This run uses the ASAP7 PDK with modified .lib files. The gates' delay, capacitance and power values were changed, so the results differ from those of the original ASAP7. The other PDK files (.lef, .gds, wire RC) are unchanged.

$ cat src/rtl/uart_pkg.sv
// Shared UART definitions: transmitter state encoding and common widths.
// Used by the transmitter and by the baud counter that the receiver also reuses.
package uart_pkg;

  localparam int DEFAULT_CLK_PER_BIT = 868;
  localparam int UART_DATA_BITS      = 8;

  typedef enum logic [2:0] {
    IDLE   = 3'd0,
    START  = 3'd1,
    DATA   = 3'd2,
    PARITY = 3'd3,
    STOP   = 3'd4
  } tx_state_t;

endpackage

$ cat src/rtl/uart_baud_counter.sv
// Bit-period timer: counts 0..CLK_PER_BIT-1 and flags the last cycle of each bit.
// Shared between the UART transmitter and receiver.
module uart_baud_counter
  import uart_pkg::*;
#(
  parameter int CLK_PER_BIT = DEFAULT_CLK_PER_BIT
) (
  input  logic clk,
  input  logic reset,
  input  logic clear,
  output logic bit_end
);

  localparam int                CNT_W   = $clog2(CLK_PER_BIT);
  localparam logic [CNT_W-1:0]  CNT_MAX = CNT_W'(CLK_PER_BIT - 1);

  logic [CNT_W-1:0] cnt_q, cnt_d;

  assign bit_end = (cnt_q == CNT_MAX);

  always_comb begin
    cnt_d = cnt_q + CNT_W'(1);
    if (clear || bit_end) cnt_d = '0;
  end

  // NOTE: reset is synchronous and active-low; state flops use non-blocking assignments only.
  always_ff @(posedge clk) begin
    if (!reset) cnt_q <= '0;
    else        cnt_q <= cnt_d;
  end

endmodule

$ cat src/rtl/uart_transmitter.sv
// UART transmit PHY: one byte per trans_ok strobe, sent LSB first as 8N1/8N2.
// Define UART_TX_PARITY_EN to insert an even-parity bit between data and stop bits.
module uart_transmitter
  import uart_pkg::*;
#(
  parameter int CLK_PER_BIT = DEFAULT_CLK_PER_BIT,
  parameter int STOP_BITS   = 1
) (
  input  logic                      clk,
  input  logic                      reset,
  input  logic [UART_DATA_BITS-1:0] trans_data,
  input  logic                      trans_ok,
  output logic                      trans_busy,
  output logic                      txd
);

  if (STOP_BITS != 1 && STOP_BITS != 2) begin : g_bad_stop_bits
    $error("uart_transmitter: STOP_BITS must be 1 or 2");
  end
  if (CLK_PER_BIT < 2) begin : g_bad_clk_per_bit
    $error("uart_transmitter: CLK_PER_BIT must be >= 2");
  end

  localparam logic [2:0] LAST_BIT  = 3'(UART_DATA_BITS - 1);
  localparam logic       LAST_STOP = (STOP_BITS == 2);

  tx_state_t                 state_q, state_d;
  logic [UART_DATA_BITS-1:0] shift_q, shift_d;
  logic [2:0]                bit_idx_q, bit_idx_d;
  logic                      stop_cnt_q, stop_cnt_d;
  logic                      txd_q, txd_d;
  logic                      clear;
  logic                      bit_end;
`ifdef UART_TX_PARITY_EN
  logic                      parity_q, parity_d;
`endif

  // Counter restarts on every state change so each bit period starts from zero.
  assign clear      = (state_q == IDLE) || (state_d != state_q);
  assign trans_busy = (state_q != IDLE) || trans_ok;
  assign txd        = txd_q;

  uart_baud_counter #(.CLK_PER_BIT(CLK_PER_BIT)) u_baud (
    .clk     (clk),
    .reset   (reset),
    .clear   (clear),
    .bit_end (bit_end)
  );

  // NOTE: every always_comb output gets a default first so no latch is inferred.
  always_comb begin
    state_d    = state_q;
    shift_d    = shift_q;
    bit_idx_d  = bit_idx_q;
    stop_cnt_d = stop_cnt_q;
`ifdef UART_TX_PARITY_EN
    parity_d   = parity_q;
`endif
    case (state_q)
      IDLE: if (trans_ok) begin
        shift_d    = trans_data;
        bit_idx_d  = '0;
        stop_cnt_d = 1'b0;
`ifdef UART_TX_PARITY_EN
        parity_d   = ^trans_data;
`endif
        state_d    = START;
      end
      START: if (bit_end) begin
        bit_idx_d = '0;
        state_d   = DATA;
      end
      DATA: if (bit_end) begin
        shift_d    = shift_q >> 1;
        bit_idx_d  = bit_idx_q + 3'd1;
        stop_cnt_d = 1'b0;
        if (bit_idx_q == LAST_BIT) begin
`ifdef UART_TX_PARITY_EN
          state_d = PARITY;
`else
          state_d = STOP;
`endif
        end
      end
`ifdef UART_TX_PARITY_EN
      PARITY: if (bit_end) state_d = STOP;
`endif
      STOP: if (bit_end) begin
        if (stop_cnt_q == LAST_STOP) state_d = IDLE;
        else                         stop_cnt_d = 1'b1;
      end
      default: state_d = IDLE;
    endcase

    // Line level is computed from the next state so txd itself can be a flop.
    case (state_d)
      START:   txd_d = 1'b0;
      DATA:    txd_d = shift_d[0];
`ifdef UART_TX_PARITY_EN
      PARITY:  txd_d = parity_d;
`endif
      default: txd_d = 1'b1;
    endcase
  end

  always_ff @(posedge clk) begin
    if (!reset) begin
      state_q    <= IDLE;
      shift_q    <= '0;
      bit_idx_q  <= '0;
      stop_cnt_q <= 1'b0;
      txd_q      <= 1'b1;
`ifdef UART_TX_PARITY_EN
      parity_q   <= 1'b0;
`endif
    end else begin
      state_q    <= state_d;
      shift_q    <= shift_d;
      bit_idx_q  <= bit_idx_d;
      stop_cnt_q <= stop_cnt_d;
      txd_q      <= txd_d;
`ifdef UART_TX_PARITY_EN
      parity_q   <= parity_d;
`endif
    end
  end

endmodule
$ cat config.mk
export PLATFORM = asap7
export DESIGN_NAME = uart_transmitter
export DESIGN_NICKNAME = d
export VERILOG_FILES = /design/src/rtl/uart_pkg.sv /design/src/rtl/uart_baud_counter.sv /design/src/rtl/uart_transmitter.sv
export SDC_FILE = /design/constraint.sdc
export NUM_CORES = 1
export LEC_CHECK = 0
export BC_NLDM_LIB_FILES = /design/modified/asap7sc7p5t_AO_RVT_FF_nldm_211120.lib /design/modified/asap7sc7p5t_INVBUF_RVT_FF_nldm_220122.lib /design/modified/asap7sc7p5t_OA_RVT_FF_nldm_211120.lib /design/modified/asap7sc7p5t_SIMPLE_RVT_FF_nldm_211120.lib /design/modified/asap7sc7p5t_SEQ_RVT_FF_nldm_220123.lib
export CAP_MARGIN = 20
export CORE_MARGIN = 1
export CORE_UTILIZATION = 58
export CORNER = BC
export CTS_BUF_LIST = BUFx8_ASAP7_75t_R
export DETAILED_ROUTE_END_ITERATION = 10
export DONT_BUFFER_PORTS = 1
export PLACE_DENSITY_LB_ADDON = 0.2
export RECOVER_POWER = 50
export SLEW_MARGIN = 40
export SYNTH_ARGS = -nofsm -noshare
export SYNTH_HDL_FRONTEND = slang
export SYNTH_SLANG_ARGS = --single-unit
$ cat constraint.sdc
# times in ps, capacitances in fF
create_clock -name clk -period 185 [get_ports clk]
set_input_delay 18.5 -clock clk [delete_from_list [all_inputs] [get_ports clk]]
set_output_delay 18.5 -clock clk [all_outputs]
set_load 5 [all_outputs]
$ cat asap7_excerpts/config.mk
# Excerpt of asap7/config.mk
# A value set with ?= is a default, which the design's own settings replace.
export DONT_USE_CELLS          = *x1p*_ASAP7* *xp*_ASAP7*
export DONT_USE_CELLS          += SDF* ICG*
export PLACE_DENSITY ?= 0.60
export MIN_ROUTING_LAYER       ?= M2
export MIN_CLK_ROUTING_LAYER   ?= M4
export MAX_ROUTING_LAYER       ?= M7
$ cat asap7_excerpts/tech.lef
# Excerpt of asap7/lef/asap7_tech_1x_201209.lef
LAYER M1
  TYPE ROUTING ;
  DIRECTION VERTICAL ;
  PITCH 0.036 ;
  WIDTH 0.018 ;
END M1
LAYER M2
  TYPE ROUTING ;
  DIRECTION HORIZONTAL ;
  WIDTH 0.018 ;
  PITCH 0.045 0.036 ;
END M2
LAYER M3
  TYPE ROUTING ;
  DIRECTION VERTICAL ;
  PITCH 0.036 ;
  WIDTH 0.018 ;
END M3
LAYER M4
  TYPE ROUTING ;
  DIRECTION HORIZONTAL ;
  PITCH 0.048 ;
  WIDTH 0.024 ;
END M4
LAYER M5
  TYPE ROUTING ;
  DIRECTION VERTICAL ;
  PITCH 0.048 ;
  WIDTH 0.024 ;
END M5
LAYER M6
  TYPE ROUTING ;
  DIRECTION HORIZONTAL ;
  PITCH 0.064 ;
  WIDTH 0.032 ;
END M6
LAYER M7
  TYPE ROUTING ;
  DIRECTION VERTICAL ;
  PITCH 0.064 ;
  WIDTH 0.032 ;
  TYPE ROUTING ;
  DIRECTION VERTICAL ;
END M7
# Excerpt of asap7/lef/asap7sc7p5t_28_R_1x_220121a.lef
SITE asap7sc7p5t
  CLASS CORE ;
  SIZE 0.054 BY 0.270 ;
END asap7sc7p5t
$ cat asap7_excerpts/setRC.tcl
# Excerpt of asap7/setRC.tcl
# kohm/um and fF/um, for estimates until the routed wires are extracted.
set_layer_rc -layer M2 -resistance 4.62311E-02 -capacitance 1.84542E-01
set_layer_rc -layer M3 -resistance 3.63251E-02 -capacitance 1.53955E-01
set_layer_rc -layer M4 -resistance 2.03083E-02 -capacitance 1.89434E-01
set_layer_rc -layer M5 -resistance 1.93005E-02 -capacitance 1.71593E-01
set_layer_rc -layer M6 -resistance 1.18619E-02 -capacitance 1.76146E-01
set_layer_rc -layer M7 -resistance 1.25311E-02 -capacitance 1.47030E-01
set_wire_rc -signal -resistance 3.23151E-02 -capacitance 1.73323E-01
set_wire_rc -clock -resistance 5.13971E-02 -capacitance 1.44549E-01
$ cat asap7_excerpts/modified/cells.lib
/* modified .lib (not the original values) */
/* Excerpt of the modified library that the flow read. It holds, for a selection of cell families,
   the type with the most total area after synthesis (run 1). It also covers part of the worst setup
   path after synthesis (run 1). Delay tables are given for some arcs of that path, cut to the rows
   and columns near its slews and loads. Where several tables fit an arc's edges, the slowest sets
   its delay; tables that set no delay on this path are left out. The other tables are samples, cut
   to their first index points. Units and nominal conditions, the same in each file, are given once.
   Everything else is left out. */
/* /design/modified/asap7sc7p5t_AO_RVT_FF_nldm_211120.lib (modified) */
library (asap7sc7p5t_AO_RVT_FF_nldm_211120) {
  delay_model : table_lookup;
  capacitive_load_unit (1,ff);
  leakage_power_unit : "1pW";
  time_unit : "1ps";
  voltage_unit : "1V";
  nom_voltage : 0.77;
  lu_table_template (delay_template_7x7_x1) {
    variable_1 : input_net_transition;
    variable_2 : total_output_net_capacitance;
  }
  cell (AO32x1_ASAP7_75t_R) {
    area : 0.11664;
    leakage_power () {
      value : 144.268;
    }
    pin (Y) {
      direction : output;
      function : "(A1 * A2 * A3) + (B1 * B2)";
      timing () {
        related_pin : "A3";
        timing_sense : positive_unate;
        timing_type : combinational;
        when : "(A1 * A2 * B1 * !B2)";
        cell_fall (delay_template_7x7_x1) {
          index_1 ("10, 20");
          index_2 ("0.72, 1.44");
          values ( \
            "22.5261, 24.9524", \
            "24.8875, 27.3145" \
          );
        }
      }
    }
    pin (A1) {
      direction : input;
      capacitance : 0.444746;
    }
    pin (A2) {
      direction : input;
      capacitance : 0.37579;
    }
    pin (A3) {
      direction : input;
      capacitance : 0.413958;
    }
    pin (B1) {
      direction : input;
      capacitance : 0.388727;
    }
    pin (B2) {
      direction : input;
      capacitance : 0.354471;
    }
  }
}
/* /design/modified/asap7sc7p5t_INVBUF_RVT_FF_nldm_220122.lib (modified) */
library (asap7sc7p5t_INVBUF_RVT_FF_nldm_211120) {
  lu_table_template (delay_template_7x7_x1) {
    variable_1 : input_net_transition;
    variable_2 : total_output_net_capacitance;
  }
  cell (BUFx2_ASAP7_75t_R) {
    area : 0.0729;
    leakage_power () {
      value : 123.51;
    }
    pin (Y) {
      direction : output;
      function : "A";
    }
    pin (A) {
      direction : input;
      capacitance : 0.605894;
    }
  }
  cell (BUFx6f_ASAP7_75t_R) {
    area : 0.1458;
    pin (Y) {
      direction : output;
      function : "A";
      timing () {
        related_pin : "A";
        timing_sense : positive_unate;
        timing_type : combinational;
        cell_fall (delay_template_7x7_x1) {
          index_1 ("10, 20");
          index_2 ("2.88, 5.76, 11.52");
          values ( \
            "13.2314, 14.8343, 17.5676", \
            "16.2762, 17.9039, 20.5871" \
          );
        }
      }
    }
    pin (A) {
      direction : input;
      capacitance : 1.39982;
    }
  }
  cell (INVx1_ASAP7_75t_R) {
    area : 0.04374;
    leakage_power () {
      value : 46.315;
    }
    pin (Y) {
      direction : output;
      function : "!A";
      timing () {
        related_pin : "A";
        timing_sense : negative_unate;
        timing_type : combinational;
        cell_rise (delay_template_7x7_x1) {
          index_1 ("5, 10");
          index_2 ("0.72, 1.44");
          values ( \
            "4.16993, 5.75549", \
            "5.35659, 7.10565" \
          );
        }
      }
    }
    pin (A) {
      direction : input;
      capacitance : 0.608507;
    }
  }
}
/* /design/modified/asap7sc7p5t_OA_RVT_FF_nldm_211120.lib (modified) */
library (asap7sc7p5t_OA_RVT_FF_nldm_211120) {
  lu_table_template (delay_template_7x7_x1) {
    variable_1 : input_net_transition;
    variable_2 : total_output_net_capacitance;
  }
  power_lut_template (power_template_7x7_x1) {
    variable_1 : input_transition_time;
    variable_2 : total_output_net_capacitance;
  }
  cell (OA211x2_ASAP7_75t_R) {
    area : 0.11664;
    leakage_power () {
      value : 97.7843;
    }
    pin (Y) {
      direction : output;
      function : "(A1 * B * C) + (A2 * B * C)";
      timing () {
        related_pin : "A1";
        timing_sense : positive_unate;
        timing_type : combinational;
        cell_rise (delay_template_7x7_x1) {
          index_1 ("5, 10");
          index_2 ("1.44, 2.88");
          values ( \
            "16.8423, 19.3518", \
            "18.0775, 20.5037" \
          );
        }
      }
      internal_power () {
        related_pin : "C";
        when : "(!A1 * A2 * B)";
        rise_power (power_template_7x7_x1) {
          index_1 ("5, 10");
          index_2 ("1.44, 2.88, 5.76");
          values ( \
            "0.14996, 0.15388, 0.159914", \
            "0.148569, 0.152357, 0.158443" \
          );
        }
      }
    }
    pin (A1) {
      direction : input;
      capacitance : 0.395051;
    }
    pin (A2) {
      direction : input;
      capacitance : 0.416406;
    }
    pin (B) {
      direction : input;
      capacitance : 0.319022;
    }
    pin (C) {
      direction : input;
      capacitance : 0.326501;
    }
  }
}
/* /design/modified/asap7sc7p5t_SIMPLE_RVT_FF_nldm_211120.lib (modified) */
library (asap7sc7p5t_SIMPLE_RVT_FF_nldm_250407) {
  lu_table_template (delay_template_7x7) {
    variable_1 : input_net_transition;
    variable_2 : total_output_net_capacitance;
  }
  power_lut_template (power_template_7x7) {
    variable_1 : input_transition_time;
    variable_2 : total_output_net_capacitance;
  }
  cell (AND3x1_ASAP7_75t_R) {
    area : 0.08748;
    cell_leakage_power : 117.358;
    leakage_power () {
      value : 117.358;
    }
    pin (Y) {
      direction : output;
      function : "(A * B * C)";
      timing () {
        related_pin : "A";
        timing_sense : positive_unate;
        timing_type : combinational;
        cell_rise (delay_template_7x7) {
          index_1 ("5, 10");
          index_2 ("0.72, 1.44, 2.88");
          values ( \
            "17.6378, 20.5044, 25.3993", \
            "19.044, 21.8946, 26.7819" \
          );
        }
      }
      internal_power () {
        related_pin : "C";
        rise_power (power_template_7x7) {
          index_1 ("5, 10, 20");
          index_2 ("0.72, 1.44");
          values ( \
            "0.322291, 0.331044", \
            "0.312788, 0.321446", \
            "0.303971, 0.309635" \
          );
        }
      }
    }
    pin (A) {
      direction : input;
      capacitance : 0.58799;
    }
    pin (B) {
      direction : input;
      capacitance : 0.551202;
    }
    pin (C) {
      direction : input;
      capacitance : 0.580875;
    }
  }
  cell (NAND2x1_ASAP7_75t_R) {
    area : 0.08748;
    cell_leakage_power : 134.362;
    leakage_power () {
      value : 134.362;
    }
    pin (Y) {
      direction : output;
      function : "(!A) + (!B)";
      timing () {
        related_pin : "A";
        timing_sense : negative_unate;
        timing_type : combinational;
        cell_rise (delay_template_7x7) {
          index_1 ("5, 10");
          index_2 ("0.72, 1.44");
          values ( \
            "9.69368, 12.1965", \
            "11.7425, 14.2603" \
          );
        }
      }
    }
    pin (A) {
      direction : input;
      capacitance : 0.809235;
    }
    pin (B) {
      direction : input;
      capacitance : 0.810412;
    }
  }
  cell (NOR2x1_ASAP7_75t_R) {
    area : 0.08748;
    cell_leakage_power : 71.103;
    leakage_power () {
      value : 71.103;
    }
    pin (Y) {
      direction : output;
      function : "(!A * !B)";
      timing () {
        related_pin : "A";
        timing_sense : negative_unate;
        timing_type : combinational;
        cell_rise (delay_template_7x7) {
          index_1 ("5, 10");
          index_2 ("0.72, 1.44, 2.88");
          values ( \
            "5.21697, 6.66946, 9.51034", \
            "6.15405, 7.6529, 10.508" \
          );
        }
      }
    }
    pin (A) {
      direction : input;
      capacitance : 1.07855;
    }
    pin (B) {
      direction : input;
      capacitance : 1.09315;
    }
  }
  cell (OR2x2_ASAP7_75t_R) {
    area : 0.08748;
    cell_leakage_power : 106.799;
    leakage_power () {
      value : 106.799;
    }
    pin (Y) {
      direction : output;
      function : "(A) + (B)";
    }
    pin (A) {
      direction : input;
      capacitance : 0.545413;
    }
    pin (B) {
      direction : input;
      capacitance : 0.54344;
    }
  }
  cell (OR3x1_ASAP7_75t_R) {
    area : 0.08748;
    pin (Y) {
      direction : output;
      function : "(A) + (B) + (C)";
      timing () {
        related_pin : "C";
        timing_sense : positive_unate;
        timing_type : combinational;
        cell_fall (delay_template_7x7) {
          index_1 ("10, 20");
          index_2 ("0.72, 1.44, 2.88, 5.76");
          values ( \
            "23.521, 26.4464, 31.3008, 39.7214", \
            "25.4621, 28.374, 33.2307, 41.6586" \
          );
        }
      }
    }
    pin (A) {
      direction : input;
      capacitance : 0.62101;
    }
    pin (B) {
      direction : input;
      capacitance : 0.582528;
    }
    pin (C) {
      direction : input;
      capacitance : 0.613955;
    }
  }
  cell (OR4x1_ASAP7_75t_R) {
    area : 0.10206;
    pin (Y) {
      direction : output;
      function : "(A) + (B) + (C) + (D)";
      timing () {
        related_pin : "A";
        timing_sense : positive_unate;
        timing_type : combinational;
        cell_fall (delay_template_7x7) {
          index_1 ("20, 40, 80");
          index_2 ("0.72, 1.44, 2.88");
          values ( \
            "29.0173, 32.2832, 37.6343", \
            "34.5776, 37.9586, 43.4058", \
            "42.9274, 46.2815, 51.7119" \
          );
        }
      }
    }
    pin (A) {
      direction : input;
      capacitance : 0.624084;
    }
    pin (B) {
      direction : input;
      capacitance : 0.582963;
    }
    pin (C) {
      direction : input;
      capacitance : 0.581717;
    }
    pin (D) {
      direction : input;
      capacitance : 0.598921;
    }
  }
  cell (XOR2x2_ASAP7_75t_R) {
    area : 0.16038;
    cell_leakage_power : 192.418;
    leakage_power () {
      value : 192.418;
    }
    pin (Y) {
      direction : output;
      function : "(A * !B) + (!A * B)";
      timing () {
        related_pin : "A";
        timing_sense : non_unate;
        timing_type : combinational;
        cell_rise (delay_template_7x7) {
          index_1 ("5, 10, 20");
          index_2 ("1.44, 2.88, 5.76");
          values ( \
            "23.7056, 26.3587, 30.875", \
            "25.2114, 27.8687, 32.3841", \
            "27.8302, 30.4898, 35.008" \
          );
        }
      }
    }
    pin (A) {
      direction : input;
      capacitance : 0.866369;
    }
    pin (B) {
      direction : input;
      capacitance : 0.941114;
    }
  }
}
/* /design/modified/asap7sc7p5t_SEQ_RVT_FF_nldm_220123.lib (modified) */
library (asap7sc7p5t_SEQ_RVT_FF_nldm_220123) {
  lu_table_template (delay_template_7x7) {
    variable_1 : input_net_transition;
    variable_2 : total_output_net_capacitance;
  }
  power_lut_template (passive_power_template_7x1) {
    variable_1 : input_transition_time;
  }
  cell (DFFHQNx1_ASAP7_75t_R) {
    area : 0.2916;
    leakage_power () {
      value : 207.963;
    }
    pin (QN) {
      direction : output;
      function : "IQN";
      timing () {
        related_pin : "CLK";
        timing_sense : non_unate;
        timing_type : rising_edge;
        cell_fall (delay_template_7x7) {
          index_1 ("5, 10, 20");
          index_2 ("2.88, 5.76, 11.52");
          values ( \
            "30.3428, 36.8106, 47.5983", \
            "31.4593, 37.9264, 48.7033", \
            "33.4376, 39.9068, 50.7058" \
          );
        }
      }
    }
    pin (CLK) {
      direction : input;
      capacitance : 0.365407;
      internal_power () {
        when : "(!D * !QN)";
        fall_power (passive_power_template_7x1) {
          index_1 ("5, 10, 20");
          values ( \
            "0.722639, 0.716806, 0.711614" \
          );
        }
      }
    }
    pin (D) {
      direction : input;
      capacitance : 0.434945;
    }
    ff (IQN,IQNN) {
      clocked_on : "CLK";
      next_state : "!D";
    }
  }
}
The following results are with the modified .lib, not the original.
Word level (Yosys, flattened, before mapping) --
Index checks and enable logic that the tools add are counted.
Cells by class: add/subtract/negate cells 2, multiply operators 0, div/mod/pow operators 0, magnitude comparators 0, equality and inequality tests 12, shifts and indexed selects 0, mux-type cells 20, bitwise logic cells 1, reduce and logical (&&, ||, !) cells 12
Operator list (number):
- $mux 3 | 9
- $mux 8 | 2
- $pmux 8 s2 | 1
- $pmux 3 s4 | 1
- $add 10x1->10 const B | 1
- $eq 10x10->1 const B | 1
- $pmux 3 s3 | 1
- $reduce_bool 3->1 | 3
- $reduce_and 4->1 | 2
- $eq 3x1->1 const B | 2
- $eq 3x2->1 const B | 2
- $eq 3x3->1 const B | 2
- $ne 2x1->1 const B | 3
- $mux 1 | 4
- $add 3x1->3 const B | 1
- $logic_not 3->1 | 1
- $logic_or 1x1->1 | 3
- $ne 3x3->1 | 1
- $pmux 1 s3 | 1
- $reduce_and 3->1 | 1
- $ne 2x2->1 const B | 1
- $pmux 1 s2 | 1
- $reduce_bool 2->1 | 1
- $reduce_or 2->1 | 1
- $not 1->1 | 1
Word-level totals: flip-flop bits (word level) 26, latch bits 0, bits in writable memories 0, ROM bits 0, bits of input ports 11, output and inout bits 2, memories kept 0

Logic depth before layout (Yosys ltp) --
Gate-level depths: netlist (run 1).
depth in word-level cells 8, depth in mapped cells 6

Modules after synthesis --
Synthesis (run 1) repeated with hierarchy kept, for this count alone.
Unflattened totals: cells, all modules 145, area, all modules 18.385 µm²
By module, submodules not included:
- uart_transmitter | times used 1, cells each 99, area an instance 12.028 µm², sequential area each 4.374 µm²
- uart_baud_counter | times used 1, cells each 46, area an instance 6.357 µm², sequential area each 2.916 µm²

Worst setup path after synthesis (run 1) --
OpenSTA, ideal clock, no wires.
path type reg-to-reg, start register u_baud.cnt_q[0], end register txd_q, in the netlist txd, setup time 11.2 ps, arrival 175.4 ps, required time 173.8 ps, slack -1.5 ps, cell stages (with the launch flop) 7, path buffers 1, clock period less this slack 186.5 ps, cell sequence DFFHQNx1 OR4x1 OR3x1 OR5x1 AO32x1 BUFx6f AOI21x1
Between the ends: cells in the longest elaborated chain, start to end 5, elaborated cells on any way between the ends 10
Ends and longest elaborated chain:
- start: declaration | RTL line uart_baud_counter.sv:17 | logic [CNT_W-1:0] cnt_q, cnt_d;
- start signal: assignment | RTL line uart_baud_counter.sv:29 | else cnt_q <= cnt_d;
- $eq 10x10->1 (*) | RTL line uart_baud_counter.sv:19 | assign bit_end = (cnt_q == CNT_MAX);
- $mux 3, on equally long branches | RTL line uart_transmitter.sv:88, uart_transmitter.sv:69, uart_transmitter.sv:73
- $pmux 3 s4 | RTL line uart_transmitter.sv:59 | case (state_q)
- $eq 3x2->1 or $eq 3x1->1 (tied branches) | RTL line uart_transmitter.sv:96 | case (state_d)
- $pmux 1 s2 (*) | RTL line uart_transmitter.sv:96
- end signal: assignment | RTL line uart_transmitter.sv:121 | txd_q <= txd_d;
- end: declaration | RTL line uart_transmitter.sv:31 | logic txd_q, txd_d;
Mark *: on every way between the ends. The rest lies on a longest branch, timed or not. The select of a mux whose other input is x is not followed. A chain may end at the register's enable or synchronous reset.

Worst setup path after layout (run 1) --
start register u_baud.cnt_q[8], end register txd_q, in the netlist txd
The elaborated chain is that of the path after synthesis.

Use of the excerpt's cells after synthesis (run 1) --
Instances and area:
- DFFHQNx1 | number 25, total area 7.290 µm²
- OA211x2 | number 10, total area 1.166 µm²
- AND3x1 | number 12, total area 1.050 µm²
- BUFx2 | number 14, total area 1.021 µm²
- AO32x1 | number 8, total area 0.933 µm²
- INVx1 | number 19, total area 0.831 µm²
- NAND2x1 | number 8, total area 0.700 µm²
- OR2x2 | number 5, total area 0.437 µm²
- OR3x1 | number 5, total area 0.437 µm²
- XOR2x2 | number 2, total area 0.321 µm²
- OR4x1 | number 3, total area 0.306 µm²
- NOR2x1 | number 3, total area 0.262 µm²
- BUFx6f | number 1, total area 0.146 µm²
- types not in the excerpt (13) | number 38, total area 4.053 µm²
- total | number 153, total area 18.954 µm²

Cell delays on the worst setup path before layout (run 1) --
OpenSTA, ideal clock, no wires.
Launch: path type reg-to-reg, clock arrival at the launching flip-flop 0.0 ps
Arcs:
- DFFHQNx1 | timing arc CLK to QN, edge in and out rise to fall, slew at the input 0.0 ps, output load 4.04 fF, arc delay 31.8 ps, arrival at the output 31.8 ps
- OR4x1 | timing arc A to Y, edge in and out fall to fall, slew at the input 22.0 ps, output load 1.96 fF, arc delay 34.8 ps, arrival at the output 66.6 ps
- OR3x1 | timing arc C to Y, edge in and out fall to fall, slew at the input 18.6 ps, output load 1.61 fF, arc delay 28.7 ps, arrival at the output 95.3 ps
- OR5x1 | timing arc E to Y, edge in and out fall to fall, slew at the input 14.9 ps, output load 0.41 fF, arc delay 36.1 ps, arrival at the output 131.4 ps
- AO32x1 | timing arc A3 to Y, edge in and out fall to fall, slew at the input 11.0 ps, output load 1.40 fF, arc delay 25.0 ps, arrival at the output 156.4 ps
- BUFx6f | timing arc A to Y, edge in and out fall to fall, slew at the input 11.7 ps, output load 1.43 fF, arc delay 12.9 ps, arrival at the output 169.4 ps
- AOI21x1 | timing arc A1 to Y, edge in and out fall to rise, slew at the input 4.6 ps, output load 0.43 fF, arc delay 6.0 ps, arrival at the output 175.4 ps
At the end point: arrival 175.4 ps, required time 173.8 ps, slack -1.5 ps

The following results are with the modified .lib, not the original.
==> qor.txt, run 1 <==
First-pass GRT wire length - 531 microns
Post-synthesis xor/xnor area fraction - 0.0346
Starting Density - 0.619
Global Route Usage Sum - 0.0679
Library cells used by synthesis - 26
Syn_nets - 164
Place WS - 12.1 ps
Largest family of logic cells by synthesized area - simple AND/OR/NAND/NOR gates
Maxcap violations - 0
Top cell type's share of synthesized area - 0.385
Setup crit start kind - flip-flop
Synth area leader - DFFHQNx1
Most frequent cell after synthesis - DFFHQNx1
Period Utilization, post-route - 0.918
Final Max Tran Viols - 0
Routed M2 length - 130 microns
Final hold slack - 1.32 ps
Non-filler instance count after layout - 189
First-iteration detailed-routing DRC count - 68
CTS HTree Levels - 1
Final setup margin - 15.2 ps
I/O pins - 13
Worst Path Max Fanout - 3
Flops & latches, synth - 25
Final hold vios - 0
Setup crit end kind - flip-flop
Core Area - 30.6 sq um
Cell Area, Placed - 19.4 sq um
Die Span Y - 7.72 microns
Ys async rst share - 0
Cell area after technology mapping - 19.0 sq um
Root Buffer - BUFx8
Area Overhead vs Synth - 5.69%
Hold Crit Class - input pin to flip-flop
RD Place Congestion - 0.486
Worst Tran Pin Value - 57.4 ps
Vias in the first global route - 1,221
Worst Path Required - 214 ps
IO Port Bufs - 0
VDD IR-drop max - 8780 uV
Drt total wl - 313 microns
Kind of critical path - flip-flop to flip-flop
Pin count of the biggest net entering global routing - 15
Syn Inst Count - 153
M3 wire length - 141 microns
Tot Pwr - 364 uW
Via density - 6.93
WL per Instance - 1.66 microns
Grt ovf - 0
Share of layout cells above drive strength 1 - 0.275
CP arrival - 198 ps
Placed instance count - 183
DRC errors left - 0
Full die area - 59.5 sq um
Setup TNS - 0 ps
Post-route ant nets - 0
Final-stage net count - 161
F_max - 5.89 GHz
Row cnt - 20
Status - finished clean
Synth warn - 1
Via count - 1,310
Final Instance Area - 20.0 sq um
First-pass DRT Iterations - 2
Final core occ - 0.654
M4 WL post-DR - 32 microns
Ys flop type - DFFHQNx1
Synth Area per Inst - 0.124 sq um
Unrepaired setup endpoints after global routing - no
Skew-Pair Late Insertion Delay - 34 ps
ANT cells - 0
Clock Skew - 1.20 ps
Compound-Gate Fraction of Synth Area - 0.228
CTS tree - done
Worst-path clk slew - 11 ps
Clock buffer depth - 2
Top post-synthesis cells by count - DFFHQNx1 (25), INVx1 (19), BUFx2 (14)
Adder-cell area share of the yosys netlist - 0
Die W - 7.72 microns
Rel. slew slack - 0.821
CTS buffer count - 3
Hpwl dp - 218 microns
TritonCTS Sinks - 25
Largest cells by area after synthesis - DFFHQNx1 (38%), OA211x2 (6.2%), AND3x1 (5.5%)
Power density over the cells - 18,100 mW/mm^2
Minimum clock period - 170 ps
Simple-Gate Fraction of Synth Area - 0.247
P_leak - 16.9 nW
Register area share after synthesis - 0.385
Setup violators final - 0
-- worst max-delay path: stages, from the launching register on --
cell,delay (ps)
DFFHQNx1,31
OR4x1,37
OR3x1,29
OR5x1,37
AO32x1,23
AOI21x1,8
-- per-layer routing --
| metal | GRT usage | vias up | share of wire |
|---|---|---|---|
| M4 | 0.0217 | 8 | 0.10 |
| M6 | 0 | 0 | 0 |
| M3 | 0.124 | 81 | 0.45 |
| M2 | 0.168 | 700 | 0.42 |
| M5 | 0.0215 | 0 | 0.029 |
| M1 | - | 521 | - |
| M7 | 0 | - | 0 |
-- power breakdown --
group | internal (mW) | switching [mW] | total, mW
Combinational | 0.0167 | 0.0205 | 0.0372
Clock | 0.0609 | 0.0514 | 0.112
Sequential | 0.211 | 0.00302 | 0.214
-- final timing paths --
check | startpoint | endpoint | slack [ps] | cells after the start
setup / recovery | u_baud.cnt_q[8] | txd | 15 | 5
setup reg to reg | u_baud.cnt_q[8] | txd | 15 | 5
hold reg to reg | u_baud.cnt_q[8] | u_baud.cnt_q[8] | 39 | 2
hold / removal | reset | shift_q[7] | 1 | 2
-- what timing repair did --
item,CTS,global route
hold buffers,2,0
gates resized for setup,0,0
setup buffers,0,0
endpoints found under the hold margin,15,0
-- kinds of logic (layout without fill, tap and decap cells) --
| family | Yosys count | after routing |
|---|---|---|
| buffers and inverters | 34 | 30 |
| DFF | 25 | 25 |
| AOI/OAI and AO/OA | 40 | 40 |
| xor gates and xnor gates | 4 | 4 |
| and+or+nand+nor | 50 | 50 |
-- registers in the layout, indices dropped and copies added, names as in the netlist --
name	count
txd	1
state_q	3
bit_idx_q	3
u_baud.cnt_q	10
shift_q	8
-- cells in the final DEF, fill, tap and decap left out, types with 3 or more instances in the layout --
master and count:
AND2x2 7, AND4x1 3, BUFx8 3, NOR2x1 3
OR3x1 5, OA21x2 5, DFFHQNx1 25, OR4x1 3
AO21x1 10, OA211x2 10, BUFx3 4, AOI21x1 4
NAND2x1 8, INVx1 20, AND3x1 12, BUFx2 3
AO32x1 8, OR2x2 5
-- area by class of cell --
class	instances	area [sq um]
Multi-Input combinational cell	94	9.61
Timing Repair Buffer	7	0.569
Clock inverter	1	0.0437
Clock buffer	3	0.525
Fill cell	165	10.6
Inverter	19	0.831
Sequential cell	25	7.29
Tap cell	40	1.17
No activity file was read; power rests on OpenSTA's default activity.
==> run 2: changes to the inputs <==
--- a/config.mk
+++ b/config.mk
@@ -7,6 +7,7 @@
 export LEC_CHECK = 0
 export BC_NLDM_LIB_FILES = /design/modified/asap7sc7p5t_AO_RVT_FF_nldm_211120.lib /design/modified/asap7sc7p5t_INVBUF_RVT_FF_nldm_220122.lib /design/modified/asap7sc7p5t_OA_RVT_FF_nldm_211120.lib /design/modified/asap7sc7p5t_SIMPLE_RVT_FF_nldm_211120.lib /design/modified/asap7sc7p5t_SEQ_RVT_FF_nldm_220123.lib
 export CAP_MARGIN = 20
+export CORE_ASPECT_RATIO = 1.2
 export CORE_MARGIN = 1
 export CORE_UTILIZATION = 58
 export CORNER = BC
The following results are with the modified .lib, not the original.
==> run 2 against run 1 <==
Sequential share of layout area is 0.37 points lower. Largest power group unchanged. First-iteration DRC count is 38% lower. Count of clock-buffer cells in the layout stayed put. Fmax is 0.30% lower. Critical path depth stayed put. Die area is 0.17% higher. Clock skew is 0.28 ps higher. Sequential power hardly changed. Non-clock buffer count is 1 higher.
==> qor.txt, run 2 (same netlist as run 1, synthesis figures left out) <==
Status - finished clean (unchanged)
M3 wire length - 172 microns (was 141 microns)
DRC errors left - 0 (unchanged)
Hold path depth - 2 (unchanged)
Top reg by flops - u_baud.cnt_q (unchanged)
Worst Tran Pin Value - 53.3 ps (was 57.4 ps)
Via density - 6.60 (was 6.93)
Root Buffer - BUFx8 (unchanged)
I/O pins - 13 (unchanged)
Row cnt - 22 (was 20)
Setup crit start kind - flip-flop (unchanged)
Cts hold-fix bufs - 2 (unchanged)
Period Utilization, post-route - 0.921 (was 0.918)
Via count - 1,281 (was 1,310)
Setup crit end kind - flip-flop (unchanged)
CP arrival - 202 ps (was 198 ps)
Vias in the first global route - 1,236 (was 1,221)
Hpwl dp - 233 microns (was 218 microns)
Core Area - 30.8 sq um (was 30.6 sq um)
Full die area - 59.6 sq um (was 59.5 sq um)
Final hold slack - 1.62 ps (was 1.32 ps)
Starting Density - 0.616 (was 0.619)
First-pass GRT wire length - 519 microns (was 531 microns)
Die Span Y - 8.26 microns (was 7.72 microns)
RD Place Congestion - 0.483 (was 0.486)
Hold Crit Class - input pin to flip-flop (unchanged)
Commonest non-fill, non-tap cells in the layout - DFFHQNx1 (25), INVx1 (20), AND3x1 (12), AO21x1 (10), OA211x2 (10) (unchanged)
Grt ovf - 0 (unchanged)
Die W - 7.22 microns (was 7.72 microns)
Area Overhead vs Synth - 6.77% (was 5.69%)
Kind of critical path - flip-flop to flip-flop (unchanged)
First-pass DRT Iterations - 2 (unchanged)
Power density over the cells - 17,900 mW/mm^2 (was 18,100 mW/mm^2)
Final Instance Area - 20.2 sq um (was 20.0 sq um)
Post-CTS sizing - 0 (unchanged)
Rel. slew slack - 0.833 (was 0.821)
F_max - 5.87 GHz (was 5.89 GHz)
Worst r2r path cells - 5 (unchanged)
Final-stage net count - 162 (was 161)
Drt total wl - 315 microns (was 313 microns)
Crit-path most repeated cell - OR3x1
Max reg flops - 10 (unchanged)
Maxcap violations - 0 (unchanged)
Final hold vios - 0 (unchanged)
Unrepaired setup endpoints after global routing - no (unchanged)
Worst path cell trace - OR5x1 > OR3x1 > OR3x1 > XNOR2x1 > AND2x2 (was OR4x1 > OR3x1 > OR5x1 > AO32x1 > AOI21x1)
Clock buffer depth - 2 (unchanged)
Tot Pwr - 362 uW (was 364 uW)
VDD IR-drop max - 8710 uV (was 8780 uV)
WL per Instance - 1.62 microns (was 1.66 microns)
Worst Path Required - 216 ps (was 214 ps)
Commonest non-fill, non-tap cell in the layout - DFFHQNx1 (unchanged)
Worst-path clk slew - 11 ps (about the same)
Minimum clock period - 170 ps (about the same)
Post-route ant nets - 0 (unchanged)
CTS buffer count - 3 (unchanged)
First-iteration detailed-routing DRC count - 42 (was 68)
Setup violators final - 0 (unchanged)
Final Max Tran Viols - 0 (unchanged)
Pin count of the biggest net entering global routing - 15 (unchanged)
Global Route Usage Sum - 0.0684 (was 0.0679)
Final core occ - 0.657 (was 0.654)
Setup bufs post-CTS - 0 (unchanged)
CTS tree - done (unchanged)
Cell Area, Placed - 19.6 sq um (was 19.4 sq um)
Clock Skew - 1.47 ps (was 1.20 ps)
ANT cells - 0 (unchanged)
Skew-Pair Late Insertion Delay - 34 ps (about the same)
IO Port Bufs - 0 (unchanged)
Share of layout cells above drive strength 1 - 0.280 (was 0.275)
CTS HTree Levels - 1 (unchanged)
Critical path's largest stage delay - 43 ps (was 37 ps)
TritonCTS Sinks - 25 (unchanged)
Routed M2 length - 110 microns (was 130 microns)
M4 WL post-DR - 22 microns (was 32 microns)
Top Registers - u_baud.cnt_q x10, shift_q x8 (unchanged)
Critical-path top delay cell - OR5x1 (was OR4x1)
Worst Path Max Fanout - 5 (was 3)
P_leak - 17.1 nW (was 16.9 nW)
run 2: cell type report:
class,instances,area [sq um]
Clock buffer,3,0.525
Clock inverter,1,0.0437
Fill cell,166,10.6
Inverter,19,0.831
Multi-Input combinational cell,94,9.61
Sequential cell,25,7.29
Tap cell,44,1.28
Timing Repair Buffer,8,0.656
run 2: through the flow:
stage,setup WS [ps],setup TNS [ps],std cells
6_report,14.6,0,194
2_1_floorplan,-0.0688,-0.0688,153
5_1_grt,10.7,0,194
4_1_cts,15.8,0,194
3_3_place_gp,13.5,0,188
3_5_place_dp,12.1,0,188
run 2: routing by layer:
metal / vias up / part of all wire / GRT usage
M5: 0 / 0.029 / 0.0227
M6: 0 / 0 / 0
M2: 680 / 0.35 / 0.132
M3: 66 / 0.55 / 0.154
M4: 11 / 0.070 / 0.0194
M1: 524 / - / -
M7: - / 0 / 0
run 2: worst paths after layout:
path / start / end / slack (ps)
setup / recovery: u_baud.cnt_q[3] / u_baud.cnt_q[9] / 15
hold / removal: reset / shift_q[7] / 2
setup reg to reg: u_baud.cnt_q[3] / u_baud.cnt_q[9] / 15
hold reg to reg: u_baud.cnt_q[8] / u_baud.cnt_q[8] / 39
run 2: worst max-delay path, delay by kind of cell (launching register included):
kind | cells | cell delay (ps)
flops | 1 | 33
xor+xnor | 1 | 17
simple gates | 4 | 117
run 2: report_power, final:
| group | switching, mW | internal, mW |
|---|---|---|
| combinational | 0.0202 | 0.0167 |
| sequential | 0.00316 | 0.211 |
| clock | 0.0497 | 0.0609 |
==> run 3: changes to the inputs <==
--- a/config.mk
+++ b/config.mk
@@ -8,7 +8,6 @@
 export BC_NLDM_LIB_FILES = /design/modified/asap7sc7p5t_AO_RVT_FF_nldm_211120.lib /design/modified/asap7sc7p5t_INVBUF_RVT_FF_nldm_220122.lib /design/modified/asap7sc7p5t_OA_RVT_FF_nldm_211120.lib /design/modified/asap7sc7p5t_SIMPLE_RVT_FF_nldm_211120.lib /design/modified/asap7sc7p5t_SEQ_RVT_FF_nldm_220123.lib
 export CAP_MARGIN = 20
 export CORE_ASPECT_RATIO = 1.2
-export CORE_MARGIN = 1
 export CORE_UTILIZATION = 58
 export CORNER = BC
 export CTS_BUF_LIST = BUFx8_ASAP7_75t_R
==> constraint.sdc (replaced) <==
# times in ps, capacitances in fF
create_clock -name clk -period 185 [get_ports clk]
set_input_delay 37 -clock clk [delete_from_list [all_inputs] [get_ports clk]]
set_output_delay 37 -clock clk [all_outputs]
set_load 5 [all_outputs]
The following results are with the modified .lib, not the original.
==> run 3 against run 2 <==
Sequential share of layout area increased by 0.26 points. Clock skew increased by 0.080 ps. Combinational power shrank 5%. Largest power group unchanged. Highest routed layer unchanged.
==> qor.txt, run 3 (same netlist as run 1, synthesis figures left out) <==
Skew-Pair Late Insertion Delay - 34 ps (about the same)
Grt ovf - 0 (unchanged)
VDD IR-drop max - 8680 uV (was 8710 uV)
RD Place Congestion - 0.483 (unchanged)
Worst setup path startpoint - u_baud.cnt_q[3] (unchanged)
Hpwl dp - 233 microns (unchanged)
DRC errors left - 0 (unchanged)
Non-filler instance count after layout - 192 (was 194)
Post-CTS sizing - 0 (unchanged)
Drt total wl - 313 microns (was 315 microns)
First-pass DRT Iterations - 3 (was 2)
Setup TNS - 0 ps (unchanged)
Setup crit start kind - flip-flop (unchanged)
Top reg by flops - u_baud.cnt_q (unchanged)
Worst Path Required - 216 ps (about the same)
First-iteration detailed-routing DRC count - 46 (was 42)
IO Port Bufs - 0 (unchanged)
F_max - 5.86 GHz (was 5.87 GHz)
Worst-path clk slew - 11 ps (about the same)
Global Route Usage Sum - 0.0676 (was 0.0684)
Area Overhead vs Synth - 6.00% (was 6.77%)
FILL cells - 169 (was 166)
Worst Tran Pin Value - 52.4 ps (was 53.3 ps)
Starting Density - 0.616 (unchanged)
ANT cells - 0 (unchanged)
Rel. slew slack - 0.836 (was 0.833)
Post-route ant nets - 0 (unchanged)
Final Instance Area - 20.1 sq um (was 20.2 sq um)
P_leak - 17.0 nW (was 17.1 nW)
Top Registers - u_baud.cnt_q x10, shift_q x8 (unchanged)
Minimum clock period - 171 ps (was 170 ps)
Sw frac - 0.199 (was 0.202)
Commonest non-fill, non-tap cell in the layout - DFFHQNx1 (unchanged)
Place WS - 12.1 ps (unchanged)
First-pass GRT wire length - 514 microns (was 519 microns)
Setup crit end kind - flip-flop (unchanged)
Clock buffer depth - 2 (unchanged)
Status - finished clean (unchanged)
Tot Pwr - 359 uW (was 362 uW)
Root Buffer - BUFx8 (unchanged)
CP arrival - 202 ps (about the same)
Pin count of the biggest net entering global routing - 18 (was 15)
Share of layout cells above drive strength 1 - 0.270 (was 0.280)
Full die area - 59.6 sq um (unchanged)
Maxcap violations - 0 (unchanged)
CTS buffer count - 3 (unchanged)
Cts hold-fix bufs - 0 (was 2)
Die W - 7.22 microns (unchanged)
Final hold vios - 0 (unchanged)
Max reg flops - 10 (unchanged)
Clock Skew - 1.55 ps (was 1.47 ps)
P_sw - 71.3 uW (was 73.1 uW)
Final-stage net count - 160 (was 162)
WL per Instance - 1.63 microns (was 1.62 microns)
I/O pins - 13 (unchanged)
Hold Crit Class - input pin to flip-flop (unchanged)
Clock power frac - 0.307 (was 0.306)
Final setup margin - 14.5 ps (was 14.6 ps)
Kind of critical path - flip-flop to flip-flop (unchanged)
Row cnt - 22 (unchanged)
Setup bufs post-CTS - 0 (unchanged)
Period Utilization, post-route - 0.922 (was 0.921)
CTS tree - done (unchanged)
RR Startpoint - u_baud.cnt_q[3] (unchanged)
TritonCTS Sinks - 25 (unchanged)
Via density - 6.61 (was 6.60)
Sequential Power Share - 0.596 (was 0.592)
Hold_sp - reset (unchanged)
Final Max Tran Viols - 0 (unchanged)
Unrepaired setup endpoints after global routing - no (unchanged)
Die Span Y - 8.26 microns (unchanged)
Placed instance count - 188 (unchanged)
Core Area - 30.8 sq um (unchanged)
CTS HTree Levels - 1 (unchanged)
Commonest non-fill, non-tap cells in the layout - DFFHQNx1 (25), INVx1 (20), AND3x1 (12), AO21x1 (10), OA211x2 (10) (unchanged)
Cell Area, Placed - 19.6 sq um (unchanged)
Pint - 288 uW (was 289 uW)
Vias in the first global route - 1,224 (was 1,236)
Logic pwr share - 0.097 (was 0.102)
Setup violators final - 0 (unchanged)
Via count - 1,270 (was 1,281)
Worst Path Max Fanout - 5 (unchanged)
Power density over the cells - 17,900 mW/mm^2 (about the same)
[run 3: cell types whose count changed in the layout (fill, tap and decap cells not counted)]
cell | before | now
BUFx2 | 3 | 1
[run 3: area by class of cell]
type	count	area, sq um	share of cell area
Multi-Input combinational cell	94	9.61	0.478
Sequential cell	25	7.29	0.363
Tap cell	44	1.28	0.0639
Inverter	19	0.831	0.0414
Clock buffer	3	0.525	0.0261
Timing Repair Buffer	6	0.510	0.0254
Clock inverter	1	0.0437	0.00218
[run 3: worst max-delay path, cell delays in order, from the launching register on]
cell and delay [ps]:
DFFHQNx1 34, OR5x1 43, OR3x1 28, OR3x1 30
XNOR2x1 17, AND2x2 15
[run 3: power groups by stage]
stage          clock, mW  sequential, mW  combinational [mW]
2_1_floorplan          0           0.220              0.0373
3_3_place_gp           0           0.220              0.0344
3_5_place_dp           0           0.220              0.0349
4_1_cts            0.112           0.214              0.0350
5_1_grt            0.117           0.214              0.0366
6_report           0.110           0.214              0.0350
[run 3: final timing paths]
path,end,slack [ps],depth (start not counted)
min reg2reg,u_baud.cnt_q[8],39,2
min,bit_idx_q[2],5,1
max reg2reg,u_baud.cnt_q[9],14,5
max,u_baud.cnt_q[9],14,5
[run 3: routing by layer]
| layer | vias up | routed length (microns) | track usage |
|---|---|---|---|
| M1 | 519 | - | - |
| M7 | - | 0 | 0 |
| M3 | 56 | 170 | 0.151 |
| M5 | 0 | 9 | 0.0227 |
| M2 | 682 | 110 | 0.131 |
| M4 | 13 | 22 | 0.0201 |
| M6 | 0 | 0 | 0 |
[run 3: through the flow]
| stage | util | hold WS [ps] |
|---|---|---|
| floorplan | - | 36.5 |
| global placement | 0.636 | 37.7 |
| detailed placement | 0.636 | 38.5 |
| CTS | 0.655 | 4.16 |
| global route | 0.652 | 3.35 |
| finish | 0.652 | 4.62 |
